==> config.mk <==
export PLATFORM = ihp-sg13g2
export DESIGN_NAME = vc_flit_tx
export DESIGN_NICKNAME = d
export VERILOG_FILES = /design/src/rtl/vc_flit_tx.sv
export SDC_FILE = /design/constraint.sdc
export NUM_CORES = 1
export LEC_CHECK = 0
export ABC_CLOCK_PERIOD_IN_PS = 1000
export BUFFER_PORTS_ARGS = -buffer_cell sg13g2_buf_1
export CORE_UTILIZATION = 35
export DETAILED_ROUTE_END_ITERATION = 12
export REMOVE_ABC_BUFFERS = 1
export SYNTH_ARGS = -nofsm -noshare
export SYNTH_HDL_FRONTEND = slang
export SYNTH_SLANG_ARGS = --single-unit
==> constraint.sdc <==
create_clock -name clk_i -period 1 [get_ports clk_i]
set_clock_uncertainty 0.15 [all_clocks]
set_input_delay 0.1 -clock clk_i [delete_from_list [all_inputs] [get_ports clk_i]]
set_output_delay 0.1 -clock clk_i [all_outputs]
set_load 0.02 [all_outputs]
==> src/rtl/vc_flit_tx.sv <==
// vc_flit_tx: turns a packet descriptor plus a payload word stream into a
// header/body/tail flit sequence for a downstream virtual-channel buffer.
// A single holding register feeds the buffer; it can transfer and reload in
// the same cycle, so flits stream at one per cycle while the buffer is ready.
module vc_flit_tx #(
    parameter int FLIT_DATA_W = 8,
    parameter int FLIT_ID_W   = 2,
    parameter int LEN_W       = 4
) (
    input  logic                             clk_i,
    input  logic                             rst_i,
    input  logic                             pkt_vld_i,
    output logic                             pkt_rdy_o,
    input  logic [FLIT_DATA_W-1:0]           dest_i,
    input  logic [LEN_W-1:0]                 pkt_len_i,
    input  logic                             pay_vld_i,
    output logic                             pay_rdy_o,
    input  logic [FLIT_DATA_W-1:0]           pay_data_i,
    output logic [FLIT_DATA_W+FLIT_ID_W-1:0] data_o,
    output logic                             wr_en_o,
    input  logic                             rdy_i,
    output logic                             busy_o,
    output logic                             err_o
);

    localparam int FLIT_W = FLIT_DATA_W + FLIT_ID_W;

    localparam logic [FLIT_ID_W-1:0] ID_HEADER = FLIT_ID_W'(1);
    localparam logic [FLIT_ID_W-1:0] ID_BODY   = FLIT_ID_W'(2);
    localparam logic [FLIT_ID_W-1:0] ID_TAIL   = FLIT_ID_W'(3);

    typedef enum logic {
        S_IDLE,
        S_PAY
    } state_t;

    state_t                 r_state;
    state_t                 w_state_nxt;
    logic                   r_out_vld;
    logic [FLIT_W-1:0]      r_out_flit;
    logic [LEN_W-1:0]       r_cnt;
    logic                   r_err;

    logic                   w_wr_en;
    logic                   w_slot_free;
    logic                   w_pkt_rdy;
    logic                   w_pay_rdy;
    logic                   w_load_hdr;
    logic                   w_load_pay;
    logic                   w_err_nxt;
    logic                   w_last;

    // The holding register empties on a transfer, which frees it for a
    // reload in the same cycle.
    assign w_wr_en     = r_out_vld && rdy_i;
    assign w_slot_free = !r_out_vld || w_wr_en;
    assign w_last      = (r_cnt == LEN_W'(1));

    assign data_o    = r_out_flit;
    assign wr_en_o   = w_wr_en;
    assign pkt_rdy_o = w_pkt_rdy;
    assign pay_rdy_o = w_pay_rdy;
    assign busy_o    = (r_state == S_PAY) || r_out_vld;
    assign err_o     = r_err;

    // State register.
    always_ff @(posedge clk_i or posedge rst_i) begin
        if (rst_i) begin
            r_state <= S_IDLE;
        end else begin
            r_state <= w_state_nxt;
        end
    end

    // Next-state and handshake decode; the ready terms are gated on a free slot.
    always_comb begin
        w_state_nxt = r_state;
        w_pkt_rdy   = 1'b0;
        w_pay_rdy   = 1'b0;
        w_load_hdr  = 1'b0;
        w_load_pay  = 1'b0;
        w_err_nxt   = 1'b0;
        case (r_state)
            S_IDLE: begin
                w_pkt_rdy = w_slot_free && !rst_i;
                if (pkt_vld_i && w_pkt_rdy) begin
                    if (pkt_len_i != '0) begin
                        w_load_hdr  = 1'b1;
                        w_state_nxt = S_PAY;
                    end else begin
                        // Zero-length descriptors are consumed but produce no flits.
                        w_err_nxt = 1'b1;
                    end
                end
            end
            S_PAY: begin
                w_pay_rdy = w_slot_free;
                if (pay_vld_i && w_pay_rdy) begin
                    w_load_pay = 1'b1;
                    if (w_last) begin
                        w_state_nxt = S_IDLE;
                    end
                end
            end
            default: begin
                w_state_nxt = S_IDLE;
            end
        endcase
    end

    // Holding register and remaining-payload counter.
    always_ff @(posedge clk_i or posedge rst_i) begin
        if (rst_i) begin
            r_out_vld  <= 1'b0;
            r_out_flit <= '0;
            r_cnt      <= '0;
        end else if (w_load_hdr) begin
            r_out_vld  <= 1'b1;
            r_out_flit <= {ID_HEADER, dest_i};
            r_cnt      <= pkt_len_i;
        end else if (w_load_pay) begin
            r_out_vld  <= 1'b1;
            r_out_flit <= {(w_last ? ID_TAIL : ID_BODY), pay_data_i};
            r_cnt      <= r_cnt - LEN_W'(1);
        end else if (w_wr_en) begin
            r_out_vld  <= 1'b0;
        end
    end

    // Error pulse, one cycle after a zero-length descriptor is accepted.
    always_ff @(posedge clk_i or posedge rst_i) begin
        if (rst_i) begin
            r_err <= 1'b0;
        end else begin
            r_err <= w_err_nxt;
        end
    end

endmodule

==> results.sh, run 1 <==
export IMPL_layout_worst_path_cycle_share_pct=102
export IMPL_drt_pass1_iterations=4
export IMPL_flow_area_growth_from_synthesis_pct=59.3
export IMPL_hpwl_dp_um=2940
export IMPL_synth_area_um2=1500
export IMPL_synth_top_area_share_pct=55.5
export IMPL_route_detailed_drc=0
export IMPL_setup_worst_path_start_class="register"
export IMPL_power_density_nw_per_um2=1170
export IMPL_postSynthAreaPerCell_um2=17.1
export IMPL_cts_made_buffers=5
export IMPL_hold_class="input pin to register"
export IMPL_tap_cells=0
export IMPL_port_buffer_count=39
export IMPL_fin_tns_setup_ns=-0.136
export IMPL_final_net_count=200
export IMPL_coreArea_um2=3920
export IMPL_critical_path_class="register to register"
export IMPL_arrival_ns=0.93
export IMPL_fin_area_um2=2390
export IMPL_vias=933
export IMPL_max_clock_freq_ghz=0.977
export IMPL_report_final_hold_viol_count=0
export IMPL_gp_congestion=0.440
export IMPL_synth_top_cells_by_area="sg13g2_dfrbpq_1, sg13g2_a22oi_1, sg13g2_o21ai_1, sg13g2_inv_1, sg13g2_nand3_1"
export IMPL_clkTransAtPathRegs_ns=0.06
export IMPL_clockRootBuffer="sg13g2_buf_2"
export IMPL_failed_checks="negative setup slack"
export IMPL_p_leak_nw=114
export IMPL_drive_gt1_share_pct=14.2
export IMPL_layout_common_cells="sg13g2_buf_1, sg13g2_dlygate4sd3_1, sg13g2_dfrbpq_1, sg13g2_inv_1, sg13g2_a22oi_1"
export IMPL_htreeDepth=2
export IMPL_cts_tree="done"
export IMPL_slew_headroom_pct=92.9
export IMPL_antenna_left=0
export IMPL_required_ns=0.91
export IMPL_dpl_instance_area_um2=1980
export IMPL_pin_count=40
export IMPL_synth_distinct_cells=24
export IMPL_max_cap_violations=0
export IMPL_gr_usage_all_layers_pct=5.79
export IMPL_fillers=204
export IMPL_most_area_hungry_cell_type_in_the_yosys_netlist="sg13g2_dfrbpq_1"
export IMPL_r2r_worst_path_cells=6
export IMPL_first_pass_grt_wire_length_um=6080
export IMPL_timing_max_transition_violations_final=0
export IMPL_placementRows=16
export IMPL_synth_seq_area_share_pct=55.5
export IMPL_synthesis_yosys_warnings=1
export IMPL_total_area_of_sequential_cells_um2=835
export IMPL_wl_per_cell_um=22.4
export IMPL_vdd_ir_drop_max_uv=8760
export IMPL_vias_cell=5.30
export IMPL_effective_utilization_at_floorplan_pct=38.3
export IMPL_x_dimension_of_the_die_um=101
export IMPL_diodes=0
export IMPL_worst_skew_pair_late_latency_ns=0.19
export IMPL_cp_end_kind="register"
export IMPL_floorplan_die_height_um=101
export IMPL_hold_path_depth=4
export IMPL_cts_sinks=17
export IMPL_run_status="finished, violations left"
export IMPL_number_of_antenna_violations_at_the_first_check_in_global_routing=0
export IMPL_layout_commonest_cell="sg13g2_buf_1"
export IMPL_grt_remaining_overflow=0
export IMPL_fanout_violations=0
export IMPL_synth_main_ff_cell="sg13g2_dfrbpq_1"
export IMPL_grt_start_max_net_pins=9
export IMPL_postSynthCellCount=88
export IMPL_post_route_worst_setup_slack_ns=-0.0232
export IMPL_multi_input_comb_area_um2=575
export IMPL_vias_in_the_first_global_route=954
export IMPL_hold_slack_ns=0.0197
export IMPL_design_power_total_mw=2.79
export IMPL_postRouteWirelength_um=3950
export IMPL_min_cycle_time_layout_ns=1.02
export IMPL_ys_seq_elements=17
export IMPL_detailedRoute_firstIterationViolations=71
export IMPL_worst_slew_pin_transition_ns=0.179
export IMPL_clock_path_buffers=2
export IMPL_critical_path_peak_fanout=8
export IMPL_floorplan_die_area_um2=10100
export IMPL_finalSetupViolCount=11
export IMPL_grt_setup_unrepaired="yes"
## area by class of cell
cell class | instances | share of cell area (%)
flip-flops and latches | 17 | 34.9
clock inverters | 3 | 0.682
repair buffers | 83 | 35.8
multi-input cells | 56 | 24.0
clock buffers | 5 | 1.90
inverters | 12 | 2.73
## Yosys cell counts (2+ instances only)
master,n
sg13g2_buf_2,2
sg13g2_dfrbpq_1,17
sg13g2_and2_1,3
sg13g2_or4_1,2
sg13g2_a22oi_1,12
sg13g2_nor2_1,3
sg13g2_nand3_1,6
sg13g2_nor2_2,2
sg13g2_and3_1,2
sg13g2_o21ai_1,9
sg13g2_nand2_1,6
sg13g2_inv_1,12
## through the flow
step | util [%] | instances | setup slack, ns
floorplan | - | 85 | -0.0117
global placement | 50.6 | 149 | -0.0697
detailed placement | 50.6 | 149 | -0.0895
CTS | 60.0 | 176 | -0.0257
global route | 61.1 | 176 | -0.109
finish | 61.1 | 176 | -0.0232
## per-layer routing
layer   vias up  routed length, um  track usage, %  share of wire (%)
Metal1      499                  -               -                  -
Metal2      409               2160            15.6                 55
Metal3       25               1680            8.48                 42
Metal4        0                112               0                2.8
Metal5        -                  0               0                  0
## flip-flops by register name, indices dropped and copies added (netlist names)
register	count
r_cnt	4
data_o	10
r_out_vld	1
err_o	1
r_state	1
## kinds of logic (layout without fill, tap and decap cells)
kind of cell | Yosys count | after routing | share of synthesized area, %
flip-flops | 17 | 17 | 55.5
XOR/XNOR | 2 | 2 | 1.93
AND/OR/NAND/NOR | 31 | 31 | 20.2
buffers and inverters | 15 | 103 | 6.52
AO/OA/AOI/OAI | 23 | 23 | 15.9
## critical path, stage by stage, from the launching register on
cell and delay, ns:
sg13g2_dfrbpq_1 0.20, sg13g2_nand2b_2 0.08, sg13g2_buf_1 0.08, sg13g2_nand4_1 0.05
sg13g2_buf_1 0.09, sg13g2_nand2_2 0.13, sg13g2_o21ai_1 0.12
## timing repair
| action | CTS | global route |
|---|---|---|
| hold endpoints to repair | 9 | 0 |
| resized for setup | 6 | 8 |
| setup endpoints to repair | 13 | 17 |
| setup buffers | 2 | 1 |
| pin swaps | 9 | 10 |
| hold buffers | 17 | 0 |
## worst paths after layout
path                                   start   endpoint  slack, ns
worst max register to register     r_out_vld  data_o[1]      -0.02
max in group asynchronous              rst_i  data_o[5]       0.45
worst min register to register     data_o[7]  data_o[7]       0.16
worst max-delay path               r_out_vld  data_o[1]      -0.02
min in group asynchronous              rst_i    r_state       0.12
worst min-delay path            pkt_len_i[0]   r_cnt[0]       0.02
## where the power goes
part           total (mW)  internal, mW  switching, mW
sequential           1.46          1.34          0.121
clock               0.264         0.108          0.156
combinational        1.06         0.497          0.564
Note: power is estimated with default switching activity, not from simulation.
==> inputs of run 2 (changes only) <==
- BUFFER_PORTS_ARGS: -buffer_cell sg13g2_buf_1 -> -buffer_cell sg13g2_buf_2
==> results.sh, run 2 (synthesis gave the netlist of run 1 again) <==
export IMPL_first_pass_grt_wire_length_um=5950
export IMPL_hold_slack_ns=0.0194
export IMPL_x_dimension_of_the_die_um=101
export IMPL_placementRows=16
export IMPL_failed_checks="negative setup slack"
export IMPL_grt_setup_unrepaired="yes"
export IMPL_drive_gt1_share_pct=34.6
export IMPL_gp_congestion=0.440
export IMPL_vdd_ir_drop_max_uv=5090
export IMPL_r2r_worst_path_cells=6
export IMPL_vias=973
export IMPL_tap_cells=0
export IMPL_r2r_start="r_state"
export IMPL_power_density_nw_per_um2=1150
export IMPL_floorplan_die_area_um2=10100
export IMPL_critical_path_peak_fanout=4
export IMPL_port_buffer_count=39
export IMPL_multi_input_comb_area_um2=579
export IMPL_p_leak_nw=109
export IMPL_largest_register_ffs=10
export IMPL_clock_path_buffers=2
export IMPL_cts_sinks=17
export IMPL_clockRootBuffer="sg13g2_buf_2"
export IMPL_layout_common_cells="sg13g2_buf_2, sg13g2_dlygate4sd3_1, sg13g2_buf_1, sg13g2_dfrbpq_1, sg13g2_inv_1"
export IMPL_gr_usage_all_layers_pct=5.72
export IMPL_max_cap_violations=0
export IMPL_critical_path_class="register to register"
export IMPL_diodes=0
export IMPL_fillers=217
export IMPL_detailedRoute_firstIterationViolations=51
export IMPL_clkTransAtPathRegs_ns=0.06
export IMPL_grt_remaining_overflow=0
export IMPL_antenna_left=0
export IMPL_floorplan_die_height_um=101
export IMPL_required_ns=0.92
export IMPL_effective_utilization_at_floorplan_pct=38.3
export IMPL_flow_area_growth_from_synthesis_pct=64.3
export IMPL_timing_max_transition_violations_final=0
export IMPL_worst_skew_pair_late_latency_ns=0.19
export IMPL_grt_start_max_net_pins=9
export IMPL_final_net_count=203
export IMPL_place_worst_setup_slack_ns=-0.0797
export IMPL_report_final_hold_viol_count=0
export IMPL_run_status="finished, violations left"
export IMPL_vias_cell=5.44
export IMPL_layout_commonest_cell="sg13g2_buf_2"
export IMPL_r2r_end="r_cnt[3]"
export IMPL_min_cycle_time_layout_ns=1.03
export IMPL_hpwl_dp_um=2820
export IMPL_slew_headroom_pct=92.4
export IMPL_cts_made_buffers=5
export IMPL_hold_class="input pin to register"
export IMPL_vias_in_the_first_global_route=967
export IMPL_rrSetupSlack_ns=-0.03
export IMPL_route_detailed_drc=0
export IMPL_finalSetupViolCount=14
export IMPL_total_area_of_sequential_cells_um2=835
export IMPL_pin_count=40
export IMPL_arrival_ns=0.94
export IMPL_cts_tree="done"
export IMPL_layout_worst_path_cycle_share_pct=103
export IMPL_postRouteWirelength_um=4000
export IMPL_setup_worst_path_start_class="register"
export IMPL_critPathLaunch="r_state"
export IMPL_number_of_antenna_violations_at_the_first_check_in_global_routing=0
export IMPL_htreeDepth=2
export IMPL_coreArea_um2=3920
export IMPL_fanout_violations=0
export IMPL_worst_slew_pin_transition_ns=0.190
export IMPL_max_clock_freq_ghz=0.975
export IMPL_crit_path_capture="r_cnt[3]"
export IMPL_cp_end_kind="register"
export IMPL_drt_pass1_iterations=4
export IMPL_wl_per_cell_um=22.3
export IMPL_post_route_worst_setup_slack_ns=-0.0258
## run 2: repair_timing
item                                    in CTS  in global routing
hold endpoints to repair                    11                  0
setup buffers                                2                  5
hold buffers                                19                  0
endpoints found under the setup margin      10                 23
resized for setup                            5                  8
pin swaps                                    3                 10
## run 2: final cells by class
cell class,count,area share (%)
Multi-Input combinational cell,56,23.5
Sequential cell,17,33.8
Inverter,12,2.65
Timing Repair Buffer,86,37.6
Clock inverter,3,0.662
Clock buffer,5,1.84
## run 2: worst max-delay path: stages (launching register included)
cell and delay [ns]:
sg13g2_dfrbpq_2 0.21, sg13g2_buf_1 0.09, sg13g2_buf_1 0.08, sg13g2_nand3_1 0.12
sg13g2_buf_2 0.13, sg13g2_nand3_1 0.04, sg13g2_nand3_1 0.07
## run 2: worst min-delay path by stage
stage,cells after the start,slack (ns),endpoint,startpoint
final,4,0.02,r_state,pay_vld_i
after global routing,4,0.03,r_state,pay_vld_i
after CTS,4,0.02,r_state,pay_vld_i
after detailed placement,3,0.13,err_o,pkt_vld_i
after global placement,3,0.12,err_o,pkt_vld_i
after floorplan,2,0.04,err_o,pkt_vld_i
## run 2: where the power goes
group / switching (mW) / internal (mW)
registers: 0.119 / 1.34
logic: 0.574 / 0.535
clock network: 0.163 / 0.108
## run 2: through the flow
| step | std cells | util, % | setup TNS [ns] | power [mW] | cell area [um^2] |
|---|---|---|---|---|---|
| 3_3_place_gp | 145 | 50.9 | -0.467 | 2.41 | 1990 |
| 2_1_floorplan | 85 | - | -0.0295 | 2.00 | 1470 |
| 3_5_place_dp | 145 | 50.9 | -0.575 | 2.44 | 1990 |
| 6_report | 179 | 63.0 | -0.146 | 2.84 | 2470 |
| 5_1_grt | 179 | 63.0 | -0.934 | 3.02 | 2470 |
| 4_1_cts | 174 | 61.3 | -0.00663 | 2.79 | 2400 |
## run 2: per-layer routing
layer	wire (um)	track usage, %	vias to the layer above	part of all wire [%]
Metal1	-	-	501	-
Metal2	2240	14.9	441	56
Metal5	0	0	-	0
Metal3	1640	8.70	31	41
Metal4	121	0	0	3.0
==> inputs of run 3 (changes only) <==
- SKIP_CTS_REPAIR_TIMING: default -> 1
- SKIP_LAST_GASP: default -> 1
==> results.sh, run 3 (synthesis gave the netlist of run 1 again) <==
export IMPL_gp_congestion=0.440
export IMPL_floorplan_die_height_um=101
export IMPL_layout_worst_path_cycle_share_pct=100
export IMPL_effective_utilization_at_floorplan_pct=38.3
export IMPL_worst_skew_pair_late_latency_ns=0.19
export IMPL_tap_cells=0
export IMPL_p_sw_uw=838
export IMPL_fraction_of_power_consumed_by_combinational_cells_pct=38.0
export IMPL_worst_path_dominant_cell_family="flip-flops"
export IMPL_port_buffer_count=39
export IMPL_antenna_left=0
export IMPL_fanout_violations=0
export IMPL_hold_class="input pin to register"
export IMPL_drt_pass1_iterations=4
export IMPL_clkTransAtPathRegs_ns=0.06
export IMPL_diodes=0
export IMPL_timing_max_transition_violations_final=0
export IMPL_cts_made_buffers=5
export IMPL_final_net_count=200
export IMPL_slew_headroom_pct=90.5
export IMPL_drive_gt1_share_pct=34.1
export IMPL_critical_path_buf_inv_count=2
export IMPL_postRouteWirelength_um=3910
export IMPL_power_report_internal_total_mw=1.96
export IMPL_pwr_share_clk_pct=9.7
export IMPL_critical_path_class="register to primary output"
export IMPL_cells_along_the_critical_path="nand2b_2, buf_1, and2_2, buf_8"
export IMPL_pin_count=40
export IMPL_layout_common_cells="sg13g2_buf_2, sg13g2_dlygate4sd3_1, sg13g2_buf_1, sg13g2_dfrbpq_1, sg13g2_inv_1"
export IMPL_number_of_antenna_violations_at_the_first_check_in_global_routing=0
export IMPL_hpwl_dp_um=2820
export IMPL_worst_slew_pin_transition_ns=0.238
export IMPL_run_status="finished, violations left"
export IMPL_cts_tree="done"
export IMPL_failed_checks="negative setup slack"
export IMPL_post_place_cells=145
export IMPL_cts_sinks=17
export IMPL_max_cap_violations=0
export IMPL_critical_path_peak_fanout=6
export IMPL_sw_frac_of_total_pct=30.0
export IMPL_final_instance_count_excl_fill=176
export IMPL_max_clock_freq_ghz=0.997
export IMPL_floorplan_die_area_um2=10100
export IMPL_htreeDepth=2
export IMPL_post_route_worst_setup_slack_ns=-0.00252
export IMPL_gr_usage_all_layers_pct=5.04
export IMPL_placementRows=16
export IMPL_coreArea_um2=3920
export IMPL_grt_setup_unrepaired="yes"
export IMPL_vias_in_the_first_global_route=892
export IMPL_clockRootBuffer="sg13g2_buf_2"
export IMPL_cp_end_kind="primary output"
export IMPL_fillers=222
export IMPL_setup_worst_path_start_class="register"
export IMPL_timing_critical_path_slowest_cell_delay_ns=0.20
export IMPL_layout_commonest_cell="sg13g2_buf_2"
export IMPL_first_pass_grt_wire_length_um=5300
export IMPL_design_power_total_mw=2.79
export IMPL_p_leak_nw=111
export IMPL_fin_tns_setup_ns=-0.00403
export IMPL_min_cycle_time_layout_ns=1.00
export IMPL_vdd_ir_drop_max_uv=7560
export IMPL_vias=951
export IMPL_finalSetupViolCount=2
export IMPL_grt_remaining_overflow=0
export IMPL_largest_register_ffs=10
export IMPL_clock_path_buffers=2
export IMPL_wl_per_cell_um=22.2
export IMPL_grt_start_max_net_pins=9
export IMPL_report_final_hold_viol_count=0
export IMPL_detailedRoute_firstIterationViolations=42
export IMPL_required_ns=0.75
export IMPL_flow_area_growth_from_synthesis_pct=61.4
export IMPL_x_dimension_of_the_die_um=101
export IMPL_share_seq_of_total_power_pct=52.3
export IMPL_vias_cell=5.40
export IMPL_final_core_utilization_pct=61.9
export IMPL_arrival_ns=0.75
export IMPL_slowest_stage="sg13g2_dfrbpq_1"
export IMPL_route_detailed_drc=0
export IMPL_power_density_nw_per_um2=1150
## run 3: cell count changes in the layout (fill, tap and decap cells not counted)
cell and change:
sg13g2_buf_1 -1, sg13g2_buf_2 -2, sg13g2_buf_4 +2, sg13g2_buf_8 -2
## run 3: per-layer routing
layer	vias up	global-route usage [%]	routed length (um)
Metal2	429	12.6	2120
Metal4	0	0	116
Metal3	28	8.14	1670
Metal1	494	-	-
Metal5	-	0	0
## run 3: tightest hold or removal path, cell delays in order
cell and delay, ns:
sg13g2_buf_2 0.07, sg13g2_nand2_1 0.04, sg13g2_o21ai_1 0.06, sg13g2_nand2_1 0.04
## run 3: path summary, 6_finish.rpt
kind	start	slack, ns	end	cells after the start
min in group asynchronous	rst_i	0.15	data_o[8]	3
worst max-delay path	r_out_vld	-0.003	pkt_rdy_o	4
worst min register to register	data_o[5]	0.16	data_o[5]	2
worst max register to register	r_out_vld	-0.003	data_o[2]	5
worst min-delay path	pay_vld_i	0.02	r_state	4
max in group asynchronous	rst_i	0.33	r_out_vld	3
## run 3: stage by stage
step	instance area, um^2	hold WS, ns	setup WS, ns
after detailed placement	1990	0.126	-0.0797
after global routing	2420	0.0272	-0.0763
after global placement	1990	0.121	-0.0699
after floorplan	1470	0.0363	-0.0117
final	2420	0.0197	-0.00252
after CTS	2060	-0.0836	-0.0450
## run 3: layout make-up
| class | instances | area, um^2 | area share (%) |
|---|---|---|---|
| Timing Repair Buffer | 83 | 884 | 36.5 |
| Inverter | 12 | 65.3 | 2.69 |
| Clock buffer | 5 | 45.4 | 1.87 |
| Sequential cell | 17 | 835 | 34.4 |
| Clock inverter | 3 | 16.3 | 0.674 |
| Multi-Input combinational cell | 56 | 579 | 23.9 |
## run 3: power by group through the flow
| stage | sequential (mW) | combinational, mW | clock [mW] |
|---|---|---|---|
| 2_1_floorplan | 1.57 | 0.430 | 0 |
| 3_3_place_gp | 1.46 | 0.952 | 0 |
| 3_5_place_dp | 1.47 | 0.965 | 0 |
| 4_1_cts | 1.46 | 0.973 | 0.281 |
| 5_1_grt | 1.49 | 1.17 | 0.310 |
| 6_report | 1.46 | 1.06 | 0.271 |
